$ cat config.mk
export PLATFORM = ihp-sg13g2
export DESIGN_NAME = fp_normround
export DESIGN_NICKNAME = d
export VERILOG_FILES = /design/src/rtl/fp_normround.sv
export SDC_FILE = /design/constraint.sdc
export NUM_CORES = 1
export LEC_CHECK = 0
export BUFFER_PORTS_ARGS = -buffer_cell sg13g2_buf_2
export CORE_UTILIZATION = 36
export DETAILED_ROUTE_END_ITERATION = 8
export PLACE_DENSITY_LB_ADDON = 0.12
export RECOVER_POWER = 100
export SLEW_MARGIN = 10
export SYNTH_ARGS = -nofsm -noshare
export SYNTH_HDL_FRONTEND = slang
export SYNTH_SLANG_ARGS = --single-unit
$ cat constraint.sdc
create_clock -name clk -period 2.65 [get_ports clk]
set_clock_uncertainty 0.05 [all_clocks]
set_input_delay 0.3975 -clock clk [delete_from_list [all_inputs] [get_ports clk]]
set_output_delay 0.3975 -clock clk [all_outputs]
set_load 0.02 [all_outputs]
$ cat src/rtl/fp_normround.sv
// rtl/fp_normround.sv - 2-stage normalize and round-to-nearest-even stage of the FP add/sub datapath.
// Optional ovf/unf/inexact flag ports are enabled by defining FP_NORMROUND_FLAGS_EN.
module fp_normround #(
  parameter  int width = 27,
  parameter  int ew    = 8,
  localparam int fw    = width - 4
) (
  input  logic          clk,
  input  logic          rst_n,
  input  logic          in_valid,
  output logic          in_ready,
  input  logic [width-1:0] res,
  input  logic          carry,
  input  logic [ew-1:0] exp_in,
  input  logic          sign_in,
  output logic          out_valid,
  input  logic          out_ready,
  output logic          sign_out,
  output logic [ew-1:0] exp_out,
  output logic [fw-1:0] frac_out
`ifdef FP_NORMROUND_FLAGS_EN
  ,
  output logic          ovf,
  output logic          unf,
  output logic          inexact
`endif
);

  localparam int lw = $clog2(width + 1);
  localparam int xw = ew + 2;
  localparam logic signed [xw-1:0] one  = 1;
  localparam logic signed [xw-1:0] emax = xw'((1 << ew) - 1);

  logic             s1_valid, s1_adv;
  logic [width-1:0] s1_res;
  logic             s1_carry, s1_sign;
  logic [ew-1:0]    s1_exp;
  logic [lw-1:0]    s1_lzc, lzc_in;

  assign s1_adv   = !out_valid || out_ready;
  assign in_ready = !s1_valid || s1_adv;

  always_comb begin
    lzc_in = lw'(width);
    for (int i = 0; i < width; i++)
      if (res[i]) lzc_in = lw'(width - 1 - i);
  end

  logic [width-1:0]       norm;
  logic signed [xw-1:0]   e_in_x, lzc_x, e_pre, e_fin;
  logic [fw-1:0]          frac_r;
  logic                   is_zero, is_unf, is_ovf, inc, rc;
  logic                   n_sign;
  logic [ew-1:0]          n_exp;
  logic [fw-1:0]          n_frac;

  assign e_in_x = $signed({2'b00, s1_exp});
  assign lzc_x  = $signed({{(xw-lw){1'b0}}, s1_lzc});

  always_comb begin
    norm    = '0;
    e_pre   = '0;
    is_zero = 1'b0;
    is_unf  = 1'b0;
    if (s1_carry) begin
      // Right shift by one keeps the dropped bit alive in sticky.
      norm    = {1'b1, s1_res[width-1:1]};
      norm[0] = s1_res[1] | s1_res[0];
      e_pre   = e_in_x + one;
    end else if (s1_res == '0) begin
      is_zero = 1'b1;
    end else if (e_in_x <= lzc_x) begin
      is_unf = 1'b1;
    end else begin
      norm  = s1_res << s1_lzc;
      e_pre = e_in_x - lzc_x;
    end
    inc    = norm[2] & (norm[1] | norm[0] | norm[3]);
    frac_r = norm[width-2:3] + fw'(inc);
    rc     = inc & (&norm[width-1:3]);
    e_fin  = e_pre + $signed({{(xw-1){1'b0}}, rc});
    is_ovf = !is_zero && !is_unf && (e_fin >= emax);
    n_sign = is_zero ? 1'b0 : s1_sign;
    if (is_zero || is_unf) begin
      n_exp  = '0;
      n_frac = '0;
    end else if (is_ovf) begin
      n_exp  = '1;
      n_frac = '0;
    end else begin
      n_exp  = e_fin[ew-1:0];
      n_frac = frac_r;
    end
  end

  always_ff @(posedge clk or negedge rst_n) begin
    if (!rst_n) begin
      s1_valid  <= 1'b0;
      s1_res    <= '0;
      s1_carry  <= 1'b0;
      s1_exp    <= '0;
      s1_sign   <= 1'b0;
      s1_lzc    <= '0;
      out_valid <= 1'b0;
      sign_out  <= 1'b0;
      exp_out   <= '0;
      frac_out  <= '0;
`ifdef FP_NORMROUND_FLAGS_EN
      ovf       <= 1'b0;
      unf       <= 1'b0;
      inexact   <= 1'b0;
`endif
    end else begin
      if (in_ready) begin
        s1_valid <= in_valid;
        if (in_valid) begin
          s1_res   <= res;
          s1_carry <= carry;
          s1_exp   <= exp_in;
          s1_sign  <= sign_in;
          s1_lzc   <= lzc_in;
        end
      end
      if (s1_adv) begin
        out_valid <= s1_valid;
        if (s1_valid) begin
          sign_out <= n_sign;
          exp_out  <= n_exp;
          frac_out <= n_frac;
`ifdef FP_NORMROUND_FLAGS_EN
          ovf      <= is_ovf;
          unf      <= is_unf;
          inexact  <= (|norm[2:0]) | is_ovf | is_unf;
`endif
        end
      end
    end
  end

endmodule

$ cat ihp-sg13g2_excerpts/config.mk
# Excerpt of ihp-sg13g2/config.mk
# The design's config.mk overrides what is set with ?=.
export DONT_USE_CELLS += \
sg13g2_lgcp_1 \
sg13g2_sighold \
sg13g2_slgcp_1 \
sg13g2_dfrbp_2
export MIN_ROUTING_LAYER    ?= Metal2
export MAX_ROUTING_LAYER    ?= Metal5
$ cat ihp-sg13g2_excerpts/tech.lef
# Excerpt of ihp-sg13g2/lef/sg13g2_tech.lef
LAYER Metal2
  TYPE ROUTING ;
  DIRECTION VERTICAL ;
  PITCH 0.48 ;
  WIDTH 0.20 ;
END Metal2
LAYER Metal3
  TYPE ROUTING ;
  DIRECTION HORIZONTAL ;
  PITCH 0.42 ;
  WIDTH 0.20 ;
END Metal3
LAYER Metal4
  TYPE ROUTING ;
  DIRECTION VERTICAL ;
  PITCH 0.48 ;
  WIDTH 0.20 ;
END Metal4
LAYER Metal5
  TYPE ROUTING ;
  DIRECTION HORIZONTAL ;
  PITCH 0.42 ;
  WIDTH 0.20 ;
END Metal5
# Excerpt of ihp-sg13g2/lef/sg13g2_stdcell.lef
SITE CoreSite
  CLASS CORE ;
  SIZE 0.48 BY 3.78 ;
END CoreSite
$ cat ihp-sg13g2_excerpts/setRC.tcl
# Excerpt of ihp-sg13g2/setRC.tcl
# Resistance in kohm and capacitance in pF, per um of wire. Final timing uses extracted values instead.
set_layer_rc -layer Metal2 -resistance 2.53519E-03 -capacitance 1.69121E-04
set_layer_rc -layer Metal3 -resistance 1.54329E-03 -capacitance 1.82832E-04
set_layer_rc -layer Metal4 -resistance 6.31424E-04 -capacitance 1.66454E-04
set_layer_rc -layer Metal5 -resistance 6.84051E-04 -capacitance 8.57431E-05
set_wire_rc -signal -resistance 2.07259E-03 -capacitance 1.73072E-04
set_wire_rc -clock -resistance 2.48603E-03 -capacitance 1.44812E-04
$ cat ihp-sg13g2_excerpts/cells.lib
/* An excerpt, not the whole library; the values are those that the flow read. It holds, for a
   selection of cell families, the type with the most instances after synthesis (run 1). Some cells
   of the worst setup path after layout (run 1) are included. Delay tables are given for some arcs
   of that path, cut to the rows and columns near its slews and loads. Of an arc's conditions, only
   those that set its delay on the path are kept. The other tables are samples, cut to their first
   index points. Everything else is left out. */
/* ihp-sg13g2/lib/sg13g2_stdcell_typ_1p20V_25C.lib */
library (sg13g2_stdcell_typ_1p20V_25C) {
  delay_model : table_lookup;
  capacitive_load_unit (1,pf);
  leakage_power_unit : "1pW";
  time_unit : "1ns";
  voltage_unit : "1V";
  nom_temperature : 25;
  nom_voltage : 1.2;
  operating_conditions (sg13g2_stdcell_typ_1p20V_25C) {
    process : 1;
    temperature : 25;
    voltage : 1.2;
  }
  lu_table_template (TIMING_DELAY_7x7ds1) {
    variable_1 : input_net_transition;
    variable_2 : total_output_net_capacitance;
  }
  power_lut_template (passive_POWER_7x1ds1) {
    variable_1 : input_transition_time;
  }
  cell (sg13g2_a221oi_1) {
    area : 14.5152;
    pin (Y) {
      direction : "output";
      function : "!((A1*A2)+(B1*B2)+C1)";
      timing () {
        related_pin : "C1";
        timing_sense : negative_unate;
        timing_type : combinational;
        when : "(!A1 * !A2 * B1 * !B2)";
        cell_rise (TIMING_DELAY_7x7ds1) {
          index_1 ("0.0186, 0.0966");
          index_2 ("0.001, 0.0234");
          values ( \
            "0.0608354, 0.227885", \
            "0.0892334, 0.26018" \
          );
        }
      }
    }
    pin (A1) {
      direction : "input";
      capacitance : 0.00296655;
    }
    pin (A2) {
      direction : "input";
      capacitance : 0.00300247;
    }
    pin (B1) {
      direction : "input";
      capacitance : 0.00292453;
    }
    pin (B2) {
      direction : "input";
      capacitance : 0.00302059;
    }
    pin (C1) {
      direction : "input";
      capacitance : 0.0028559;
    }
  }
  cell (sg13g2_buf_2) {
    area : 9.072;
    pin (X) {
      direction : "output";
      function : "A";
      timing () {
        related_pin : "A";
        timing_sense : positive_unate;
        timing_type : combinational;
        cell_fall (TIMING_DELAY_7x7ds1) {
          index_1 ("0.0186, 0.0966");
          index_2 ("0.001, 0.0468");
          values ( \
            "0.0610477, 0.122568", \
            "0.0973287, 0.160149" \
          );
        }
      }
    }
    pin (A) {
      direction : "input";
      capacitance : 0.00261926;
    }
  }
  cell (sg13g2_dfrbpq_1) {
    area : 48.9888;
    cell_leakage_power : 510.516;
    pin (Q) {
      direction : "output";
      function : "IQ";
      timing () {
        related_pin : "CLK";
        timing_sense : non_unate;
        timing_type : rising_edge;
        cell_rise (TIMING_DELAY_7x7ds1) {
          index_1 ("0.0186, 0.0966, 0.174");
          index_2 ("0.0234, 0.039");
          values ( \
            "0.221556, 0.264872", \
            "0.259702, 0.303134", \
            "0.28525, 0.328671" \
          );
        }
      }
    }
    pin (CLK) {
      direction : "input";
      capacitance : 0.00276968;
      internal_power () {
        rise_power (passive_POWER_7x1ds1) {
          index_1 ("0.0186, 0.0966, 0.174");
          values ( \
            "0.0110468, 0.0106605, 0.0106869" \
          );
        }
      }
    }
    pin (D) {
      direction : "input";
      capacitance : 0.00141962;
    }
    pin (RESET_B) {
      direction : "input";
      capacitance : 0.00508666;
    }
    ff (IQ,IQN) {
      clear : "RESET_B'";
      clocked_on : "CLK";
      next_state : "D";
    }
  }
  cell (sg13g2_mux2_1) {
    area : 18.144;
    cell_leakage_power : 246.339;
    pin (X) {
      direction : "output";
      function : "(!S*A0)+(S*A1)";
      timing () {
        related_pin : "S";
        timing_sense : negative_unate;
        timing_type : combinational;
        when : "(A0 * !A1)";
        cell_rise (TIMING_DELAY_7x7ds1) {
          index_1 ("0.0966, 0.174");
          index_2 ("0.001, 0.0234");
          values ( \
            "0.148863, 0.218209", \
            "0.169573, 0.238893" \
          );
        }
      }
    }
    pin (A0) {
      direction : "input";
      capacitance : 0.00278055;
    }
    pin (A1) {
      direction : "input";
      capacitance : 0.00288461;
    }
    pin (S) {
      direction : "input";
      capacitance : 0.00505031;
    }
  }
  cell (sg13g2_nand2_1) {
    area : 7.2576;
    cell_leakage_power : 81.2456;
    pin (Y) {
      direction : "output";
      function : "!(A*B)";
    }
    pin (A) {
      direction : "input";
      capacitance : 0.00288593;
    }
    pin (B) {
      direction : "input";
      capacitance : 0.00297812;
    }
  }
  cell (sg13g2_nor2_1) {
    area : 7.2576;
    pin (Y) {
      direction : "output";
      function : "!(A+B)";
      timing () {
        related_pin : "B";
        timing_sense : negative_unate;
        timing_type : combinational;
        cell_rise (TIMING_DELAY_7x7ds1) {
          index_1 ("0.0186, 0.0966, 0.174");
          index_2 ("0.001, 0.0234");
          values ( \
            "0.0354437, 0.167884", \
            "0.0583183, 0.203188", \
            "0.0706742, 0.236449" \
          );
        }
      }
    }
    pin (A) {
      direction : "input";
      capacitance : 0.00304068;
    }
    pin (B) {
      direction : "input";
      capacitance : 0.00291906;
    }
  }
}
# ---- Use of the excerpt's cells after synthesis (run 1)
# cell_type n area_um2
set synth_cell_usage {}
lappend synth_cell_usage {dfrbpq_1 76 3723.1}
lappend synth_cell_usage {nand2_1 64 464.5}
lappend synth_cell_usage {mux2_1 60 1088.6}
lappend synth_cell_usage {nor2_1 38 275.8}
lappend synth_cell_usage {a221oi_1 13 188.7}
lappend synth_cell_usage {buf_2 10 90.7}
lappend synth_cell_usage {{other types (33)} 478 5357.0}
lappend synth_cell_usage {total 739 11188.5}

# ---- Slew, load and delay along the final worst setup path (run 1)
# Extracted parasitics: loads include the wires, and delays are computed at the effective capacitance, not at the whole load.
dict set report layout_launch {
  path_type {reg2reg}
  launch_clock_arrival_ns 0.2987
}
# cell_type pins edges wire_delay_in_ns input_transition_ns load_pF cell_delay_ns
set layout_arcs {}
lappend layout_arcs {dfrbpq_1 {CLK -> Q} {rise -> rise} 0.0000 0.0276 0.0375 0.2645}
lappend layout_arcs {inv_1 {A -> Y} {rise -> fall} 0.0009 0.1571 0.0302 0.1629}
lappend layout_arcs {buf_1 {A -> X} {fall -> fall} 0.0003 0.1213 0.0492 0.2061}
lappend layout_arcs {mux2_1 {S -> X} {fall -> rise} 0.0001 0.1569 0.0160 0.2114}
lappend layout_arcs {nor2_1 {B -> Y} {rise -> fall} 0.0002 0.0792 0.0035 0.0465}
lappend layout_arcs {nor2_1 {B -> Y} {fall -> rise} 0.0000 0.0449 0.0223 0.1727}
lappend layout_arcs {nor2_1 {B -> Y} {rise -> fall} 0.0007 0.1980 0.0034 0.0678}
lappend layout_arcs {a221oi_1 {C1 -> Y} {fall -> rise} 0.0000 0.0481 0.0033 0.0891}
lappend layout_arcs {buf_2 {A -> X} {rise -> rise} 0.0000 0.1151 0.0185 0.1265}
lappend layout_arcs {nand4_1 {C -> Y} {rise -> fall} 0.0006 0.0505 0.0034 0.1089}
lappend layout_arcs {buf_2 {A -> X} {fall -> fall} 0.0000 0.0920 0.0103 0.1079}
lappend layout_arcs {buf_1 {A -> X} {fall -> fall} 0.0001 0.0304 0.0224 0.1104}
lappend layout_arcs {or2_1 {B -> X} {fall -> fall} 0.0004 0.0774 0.0227 0.1734}
lappend layout_arcs {nor4_1 {B -> Y} {fall -> rise} 0.0003 0.0858 0.0058 0.1899}
lappend layout_arcs {xnor2_1 {B -> Y} {rise -> rise} 0.0000 0.1663 0.0056 0.1336}
lappend layout_arcs {a21o_1 {A2 -> X} {rise -> rise} 0.0001 0.0963 0.0027 0.1231}
dict set report layout_path_end {
  arrival_ns 2.5972
  required_time_ns 2.7856
  setup_slack_ns 0.1884
}

==> results of run 1 <==
## worst reg2reg max path, delay by kind of cell, from the launching register on
family / cells / stage delay [ps]
xor+xnor: 1 / 130
simple gates: 6 / 760
mux: 1 / 210
flops: 1 / 260
buf+inv: 5 / 720
compound gates: 2 / 210
## path summary, 6_finish.rpt
kind | to | slack, ps
worst max register to register | frac_out[15] | 190
min in group asynchronous | s1_res[23] | 470
worst min-delay path | s1_exp[5] | 200
max in group asynchronous | s1_res[26] | 1530
worst max-delay path | frac_out[15] | 190
worst min register to register | sign_out | 230
## area by class of cell
cell class                      count  area share
Sequential cell                    76       0.296
Timing Repair Buffer              166       0.108
Clock buffer                       17      0.0595
Multi-Input combinational cell    556       0.520
Clock inverter                      4     0.00173
Inverter                           33      0.0144
## cell usage in the layout, fill, tap and decap left out, types with 16 or more instances in the layout
cell / synthesis / routed
buf_1: 48 / 112
dfrbpq_1: 76 / 74
nand2_1: 64 / 64
mux2_1: 60 / 60
o21ai_1: 53 / 53
buf_2: 10 / 49
and2_1: 46 / 46
nor2_1: 38 / 38
inv_1: 32 / 36
a21oi_1: 34 / 33
a21o_1: 33 / 33
a22oi_1: 24 / 24
nand3_1: 21 / 21
xnor2_1: 21 / 21
nand2b_1: 18 / 18
nor3_1: 19 / 18
mux4_1: 18 / 18
buf_16: 0 / 16
## metal layers
metal,up-vias,global-route usage,wire length (um)
Metal5,-,0,32
Metal4,4,0.00486,1100
Metal3,148,0.136,12300
Metal2,2631,0.186,12700
Metal1,2907,-,-
## sequential cells by signal (all words and copies together) (netlist names)
| register | cells |
|---|---|
| s1_exp | 8 |
| s1_res | 27 |
| s1_sign | 1 |
| exp_out | 8 |
| frac_out | 23 |
| s1_carry | 1 |
| s1_valid | 1 |
| sign_out | 1 |
| out_valid | 1 |
| s1_lzc | 5 |
## power by group through the flow
| stage | clock, mW | sequential [mW] | combinational [mW] |
|---|---|---|---|
| after detailed placement | 0 | 1.99 | 1.26 |
| after global routing | 1.37 | 2.00 | 1.36 |
| final | 1.29 | 1.97 | 1.24 |
| after global placement | 0 | 1.99 | 1.26 |
| after floorplan | 0 | 1.98 | 0.867 |
| after CTS | 1.32 | 1.98 | 1.27 |
## kinds of logic (layout without fill, tap and decap cells)
kind of cell,count (synthesis),in the layout,synth area share
compound gates,159,159,0.151
xor+xnor,35,35,0.0454
buf+inv,107,220,0.0827
flops,76,76,0.333
mux,78,78,0.159
simple gates,284,284,0.230
## through the flow
stage                     hold WS [ps]  power [mW]  area, um^2  worst slack (ps)
after floorplan                    223        2.85       11200               323
after CTS                          183        4.57       12600              74.3
after detailed placement           230        3.25       11800              94.1
after global placement             224        3.25       11800               111
after global routing               185        4.73       12600             -2.31
final                              204        4.51       12600               188
## what timing repair did
action | CTS | global route
setup buffers | 0 | 8
gates resized for setup | 0 | 9
setup endpoints to repair | 0 | 29
==> results.json, run 1 <==
{
  "final_hold_viol_count": 0,
  "fp.dieH_um": 211,
  "hold_path_depth": 3,
  "start_util": 0.366,
  "end_kind": "flip-flop",
  "pwr-share-comb": 0.275,
  "clock_latency_ps": 300,
  "crit_family": "simple AND/OR/NAND/NOR gates",
  "seq_area_frac_synth": 0.333,
  "multiInputGateArea_mm2": 0.00656,
  "ir_drop_mv": 5.68,
  "routed_wl_mm": 26.2,
  "cp_common_cell": "nor2_1",
  "syn_inst": 739,
  "final_net_count": 891,
  "pwr-share-seq": 0.438,
  "fmax_mhz": 406,
  "grt_max_degree": 17,
  "synth_nets": 780,
  "path_clk_slew_ps": 30,
  "placed_cells": 823,
  "holdCritPathClass": "in2reg",
  "cts_sinks": 76,
  "setup_viol_count_final": 0,
  "syn_to_final_growth_pct": 12.6,
  "yosysTopAreaCell": "dfrbpq_1",
  "ys_ff_latch": 76,
  "timing.critical_path.buf_inv": 5,
  "netlist_area_mm2": 0.0112,
  "hp-start": "exp_in[5]",
  "dp_hpwl_mm": 21.6,
  "max_stage_delay_ps": 260,
  "dr.pass1.iters": 5,
  "fin_util": 0.413,
  "die_w_um": 211,
  "drv_fanout": 1,
  "n_fill_cell": 1931,
  "drc": 0,
  "p_per_area_mw_per_mm2": 358,
  "antennaDiodeCount": 0,
  "synthMostInstantiatedCell": "dfrbpq_1",
  "final_cells": 852,
  "p_sw_mw": 1.19,
  "die_area_mm2": 0.0446,
  "tns_ps": 0,
  "drive_above_1_share": 0.102,
  "tightest_slew_ps": 370,
  "vias": 5690,
  "critPathLaunch": "s1_lzc[2]",
  "wl_per_cell_um": 30.8,
  "cp.required_ps": 2790,
  "criticalPathCategory": "reg2reg",
  "cts_root_buf": "buf_8",
  "clkPwrFrac": 0.287,
  "overflow": 0,
  "cp_cell_sequence": "inv_1 -> buf_1 -> mux2_1 -> nor2_1 -> nor2_1 -> nor2_1 -> a221oi_1 -> buf_2 -> nand4_1 -> buf_2 -> buf_1 -> or2_1 -> nor4_1 -> xnor2_1 -> a21o_1",
  "avgViaCountPerCell": 6.68,
  "switching_share": 0.264,
  "slew_headroom": 0.852,
  "drtAntennaViolNets": 0,
  "grt_antenna_before_repair": 0,
  "row_count": 46,
  "status": "finished, violations left",
  "synth_top_cell_area_share": 0.333,
  "rr_startpoint": "s1_lzc[2]",
  "cp-start-kind": "flip-flop",
  "synth_common_cells": "76 x dfrbpq_1, 64 x nand2_1, 60 x mux2_1",
  "r2r_cells": 15,
  "coreArea_mm2": 0.0305,
  "grt_pass1_vias": 5913,
  "post-route-min-period_ps": 2460,
  "io_pins": 75,
  "ys_top_cells_by_area": "dfrbpq_1 33%, mux2_1 9.7%, mux4_1 6.1%",
  "cts_buffers": 17,
  "max_cap_viol_count": 0,
  "arrival_ps": 2600,
  "place_congestion": 0.547,
  "taps": 0,
  "yosysUniqueCellTypes": 39,
  "cts_max_level": 4,
  "cp_slowest_cell": "dfrbpq_1",
  "violations": "max-fanout violations",
  "synthFlopType": "dfrbpq_1",
  "cts_tree": "done",
  "p_int_mw": 3.32,
  "cts_buffer_depth": 2,
  "p_leak_nw": 1190,
  "grt_usage": 0.0803,
  "drtIter0Drc": 292,
  "io_buffer_count": 74,
  "maxSlewViolCount": 0,
  "finalCritPeriodShare": 0.929,
  "postSynthAreaPerCell_um2": 15.1,
  "ctsHoldBuffers": 0,
  "grt_pass1_wl_mm": 40.7,
  "cp_max_fo": 8,
  "synth_warnings": 1,
  "register_area_mm2": 0.00373,
  "path_depth": 15
}
Note: power is estimated with default switching activity, not from simulation.
==> run 2, diff against run 1 <==
==> constraint.sdc (replaced) <==
create_clock -name clk -period 2.35 [get_ports clk]
set_clock_uncertainty 0.05 [all_clocks]
set_input_delay 0.3525 -clock clk [delete_from_list [all_inputs] [get_ports clk]]
set_output_delay 0.3525 -clock clk [all_outputs]
set_load 0.02 [all_outputs]
==> run 2 against run 1 <==
  * The flow still finishes with violations (max-fanout violations)
  * Clock-buffer cell count did not move
  * Final cell count rose by 14%
  * First-iteration DRC count rose by 14%
  * Power rose by 17%
  * Non-clock buffer count rose by 117
  * Clock power rose by 13%
  * Register-to-register slack got worse by 190 ps
  * Global-route usage rose by 0.16 points
==> results.json, run 2 (synthesized netlist as in run 1, its figures left out) <==
{
  "start_util": 0.366,
  "clock_latency_ps": 300,
  "placed_cells": 930,
  "drtIter0Drc": 332,
  "io_buffer_count": 74,
  "cp_max_fo": 7,
  "criticalPathCategory": "reg2reg",
  "grt_max_degree": 17,
  "cp-start-kind": "flip-flop",
  "tightest_slew_ps": 312,
  "grt_antenna_before_repair": 0,
  "dr.pass1.iters": 4,
  "register_area_mm2": 0.00373,
  "max_stage_delay_ps": 230,
  "cts_root_buf": "buf_8",
  "r2r_end": "exp_out[2]",
  "multiInputGateArea_mm2": 0.00661,
  "violations": "max-fanout violations",
  "final_net_count": 1008,
  "cts_buffer_depth": 2,
  "io_pins": 75,
  "mostFrequentLayoutCells": "209 x buf_1, 71 x dfrbpq_1, 63 x nand2_1",
  "maxSlewViolCount": 0,
  "drtAntennaViolNets": 0,
  "wl_per_cell_um": 28.1,
  "routed_wl_mm": 27.2,
  "place_congestion": 0.533,
  "holdCritPathClass": "in2reg",
  "max_cap_viol_count": 0,
  "dpl-instance-area_mm2": 0.0126,
  "ir_drop_mv": 6.49,
  "post-route-min-period_ps": 2350,
  "overflow": 0,
  "regMostFlops": "s1_res",
  "die_w_um": 211,
  "finalWorstSetupSlack_ps": 2.70,
  "die_area_mm2": 0.0446,
  "hp-start": "exp_in[3]",
  "drv_fanout": 1,
  "fmax_mhz": 426,
  "final_hold_viol_count": 0,
  "avgViaCountPerCell": 6.35,
  "drive_above_1_share": 0.123,
  "grt_pass1_wl_mm": 42.1,
  "status": "finished, violations left",
  "highest_layer": "Metal5",
  "place_ws_ps": -96.7,
  "path_clk_slew_ps": 30,
  "largest_reg_flops": 27,
  "taps": 0,
  "cts_sinks": 76,
  "top_regs": "s1_res: 27 flops, frac_out: 23 flops",
  "grt_usage": 0.0819,
  "wl_metal2_mm": 13.4,
  "cp_slowest_cell": "dfrbpq_2",
  "r2r_slack_ps": 3,
  "cts_tree": "done",
  "hold_path_depth": 3,
  "cts_max_level": 4,
  "fin_total_pwr_mw": 5.27,
  "final_area_mm2": 0.0138,
  "rsz0062_at_grt": "yes",
  "n_fill_cell": 1890,
  "r2r_cells": 13,
  "p_per_area_mw_per_mm2": 382,
  "rr_startpoint": "s1_lzc[0]",
  "dp_hpwl_mm": 22.5,
  "final_cells": 969,
  "fp.dieH_um": 211,
  "layout_commonest_cell": "buf_1",
  "finalCritPeriodShare": 0.999,
  "p_leak_nw": 1120,
  "antennaDiodeCount": 0,
  "setup_viol_count_final": 0,
  "end_kind": "flip-flop",
  "cp_cell_sequence": "buf_8 -> mux2_1 -> mux4_1 -> nand2_2 -> a221oi_1 -> nand3_1 -> a22oi_1 -> nand4_1 -> nor4_2 -> buf_2 -> nand3_1 -> xor2_1 -> a22oi_1",
  "row_count": 46,
  "whs_endpoint": "s1_exp[3]",
  "drc": 0,
  "grt_pass1_vias": 6410,
  "coreArea_mm2": 0.0305,
  "vias": 6155,
  "cp.required_ps": 2470,
  "arrival_ps": 2470,
  "syn_to_final_growth_pct": 23.2,
  "cts_buffers": 17,
  "slew_headroom": 0.875,
  "dr_wl_metal4_mm": 1.14,
  "metal3_length_mm": 12.6
}
-- run 2: layout make-up --
type	instances	share of cell area
multi-input cells	556	0.480
clock inverters	4	0.00158
inverters	33	0.0132
flip-flops and latches	76	0.271
clock buffers	17	0.0543
repair buffers	283	0.181
-- run 2: through the flow --
step,util,TNS [ps],hold slack (ps)
floorplan,-,0,223
global placement,0.414,-393,222
detailed placement,0.414,-1300,232
CTS,0.443,-0.700,133
global route,0.451,-2940,138
finish,0.451,0,162
-- run 2: worst max path at each step --
stage,startpoint,to,slack [ps],depth (start not counted)
finish,s1_lzc[0],exp_out[2],3,13
global route,s1_lzc[0],frac_out[16],-130,15
CTS,s1_lzc[0],frac_out[13],-0.7,14
detailed placement,s1_lzc[2],exp_out[4],-100,13
global placement,s1_lzc[2],exp_out[6],-60,13
floorplan,s1_lzc[3],frac_out[16],20,16
-- run 2: critical path: cells and delay by family (launching register included) --
family	cells	cell delay [ps]
xor+xnor	1	130
buf+inv	2	270
mux	2	380
compound gates	3	420
flops	1	230
simple gates	5	730
-- run 2: repair_timing --
action,CTS,global route
hold buffers,0,0
pin swaps,15,24
setup endpoints to repair,29,31
setup buffers,7,13
hold endpoints to repair,0,0
resized for setup,14,28
-- run 2: power breakdown --
group          internal, mW  switching [mW]
clock                  1.02           0.432
combinational         0.785           0.832
sequential             2.07           0.131
-- run 2: per-layer routing --
metal,vias to the layer above,track usage
Metal5,-,0.000156
Metal4,4,0.00218
Metal3,182,0.136
Metal2,2836,0.195
Metal1,3133,-
==> run 3, diff against run 2 <==
--- a/config.mk
+++ b/config.mk
@@ -8,6 +8,7 @@
 export BUFFER_PORTS_ARGS = -buffer_cell sg13g2_buf_2
 export CORE_UTILIZATION = 36
 export DETAILED_ROUTE_END_ITERATION = 8
+export MAX_ROUTING_LAYER = Metal4
 export PLACE_DENSITY_LB_ADDON = 0.12
 export RECOVER_POWER = 100
 export SLEW_MARGIN = 10
==> constraint.sdc (replaced) <==
create_clock -name clk -period 2.6 [get_ports clk]
set_clock_uncertainty 0.05 [all_clocks]
set_input_delay 0.39 -clock clk [delete_from_list [all_inputs] [get_ports clk]]
set_output_delay 0.39 -clock clk [all_outputs]
set_load 0.02 [all_outputs]
==> run 3 against run 2 <==
  * The run still ends with max-fanout violations unresolved
  * Combinational power is 21% lower
  * Hold slack better by 40 ps
  * Final cell count is 11% lower
  * Via count is 6.2% lower
  * Maximum frequency is 3.7% lower
  * Die area stayed put
  * Non-clock buffer count is 105 lower
  * Clock power is 9.6% lower
  * Power is 13% lower
  * Critical endpoint is now frac_out[14]
==> results.json, run 3 (synthesized netlist as in run 1, its figures left out) <==
{
  "mostFrequentLayoutCells": "123 x buf_1, 74 x dfrbpq_1, 64 x nand2_1",
  "antennaDiodeCount": 0,
  "die_w_um": 211,
  "maxSlewViolCount": 0,
  "criticalPathCategory": "reg2reg",
  "tightest_slew_ps": 363,
  "fin_total_pwr_mw": 4.61,
  "max_cap_viol_count": 0,
  "hold_path_depth": 3,
  "top_regs": "s1_res: 27 flops, frac_out: 23 flops",
  "violations": "max-fanout violations",
  "ctsHoldBuffers": 0,
  "p_per_area_mw_per_mm2": 363,
  "grt_max_degree": 17,
  "post-route-min-period_ps": 2440,
  "p_leak_nw": 1180,
  "drtIter0Drc": 315,
  "overflow": 0,
  "row_count": 46,
  "cts_max_level": 4,
  "cts_sinks": 76,
  "drive_above_1_share": 0.105,
  "drc": 0,
  "tns_ps": 0,
  "dr_wl_metal4_um": 805,
  "io_buffer_count": 74,
  "fin_util": 0.415,
  "routed_wl_mm": 26.4,
  "place_ws_ps": 45.6,
  "wl_metal2_mm": 13.2,
  "place_congestion": 0.690,
  "grt_pass1_wl_mm": 40.7,
  "taps": 0,
  "setup_viol_count_final": 0,
  "cts_buffers": 17,
  "dr.pass1.iters": 4,
  "r2r_cells": 13,
  "die_area_mm2": 0.0446,
  "cts_tree": "done",
  "metal3_length_mm": 12.4,
  "largest_reg_flops": 27,
  "arrival_ps": 2570,
  "ir_drop_mv": 5.04,
  "grt_antenna_before_repair": 0,
  "start_util": 0.366,
  "cts_buffer_depth": 2,
  "dp_hpwl_mm": 21.9,
  "n_fill_cell": 1958,
  "clock_latency_ps": 300,
  "vias": 5776,
  "avgViaCountPerCell": 6.69,
  "finalWorstSetupSlack_ps": 161,
  "r2r_slack_ps": 160,
  "holdCritPathClass": "in2reg",
  "syn_to_final_growth_pct": 13.4,
  "final_net_count": 903,
  "fmax_mhz": 410,
  "slew_headroom": 0.855,
  "end_kind": "flip-flop",
  "coreArea_mm2": 0.0305,
  "grt_pass1_vias": 5968,
  "wl_per_cell_um": 30.5,
  "critPathLaunch": "s1_lzc[0]",
  "cts_root_buf": "buf_8",
  "cp_max_fo": 6,
  "grt_usage": 0.111,
  "layout_commonest_cell": "buf_1",
  "cp.required_ps": 2730,
  "regMostFlops": "s1_res",
  "r2r_end": "frac_out[14]",
  "fp.dieH_um": 211,
  "status": "finished, violations left",
  "rr_startpoint": "s1_lzc[0]",
  "final_hold_viol_count": 0,
  "critPathCapture": "frac_out[14]",
  "drtAntennaViolNets": 0,
  "path_clk_slew_ps": 30,
  "io_pins": 75,
  "finalCritPeriodShare": 0.938,
  "drv_fanout": 1,
  "cp-start-kind": "flip-flop"
}
## run 3: changes by cell type in the layout (fill, tap and decap cells not counted), moves of 3 or more
cell,previous run,this run
buf_2,56,51
dfrbpq_2,5,2
nor3_1,15,18
buf_4,5,1
buf_16,20,16
buf_1,209,123
buf_8,10,4
dfrbpq_1,71,74
nor3_2,5,2
## run 3: layer usage
metal | part of all wire | vias to the layer above | GRT usage
Metal2 | 0.50 | 2723 | 0.190
Metal5 | 0 | - | -
Metal3 | 0.47 | 126 | 0.134
Metal4 | 0.031 | 0 | 0.000694
Metal1 | - | 2927 | -
## run 3: worst min-delay path by stage
stage / slack, ps / end / start
finish: 200 / s1_exp[3] / exp_in[3]
global route: 170 / s1_valid / in_valid
CTS: 180 / s1_exp[5] / exp_in[5]
detailed placement: 230 / sign_out / sign_out
global placement: 220 / sign_out / sign_out
floorplan: 220 / out_valid / s1_valid
## run 3: critical path, cell delays in order (launching register included)
cell	delay, ps
dfrbpq_2	220
buf_2	120
mux2_1	140
mux2_1	160
a21oi_1	140
or4_1	210
o21ai_1	120
and4_1	230
nand4_1	190
buf_2	160
or2_1	170
nor3_1	180
xnor2_1	130
a21o_1	120
## run 3: report_power, final
part / switching [mW] / internal (mW)
clock: 0.397 / 0.925
combinational: 0.691 / 0.592
sequential: 0.138 / 1.87
## run 3: area by class of cell
| class | instances | area [um^2] | share of cell area |
|---|---|---|---|
| flip-flops and latches | 76 | 3730 | 0.294 |
| repair buffers | 178 | 1440 | 0.114 |
| inverters | 33 | 181 | 0.0143 |
| clock buffers | 17 | 749 | 0.0590 |
| clock inverters | 4 | 21.8 | 0.00172 |
| multi-input cells | 556 | 6570 | 0.518 |
## run 3: metrics by stage
stage / instances / instance area, um^2 / hold slack [ps]
finish: 864 / 12700 / 202
global route: 864 / 12700 / 174
CTS: 859 / 12700 / 177
detailed placement: 838 / 11900 / 226
global placement: 838 / 11900 / 221
floorplan: 739 / 11200 / 223
## run 3: timing repair
item / in CTS / in global routing
setup buffers: 0 / 5
resized for setup: 0 / 18
setup endpoints to repair: 0 / 29
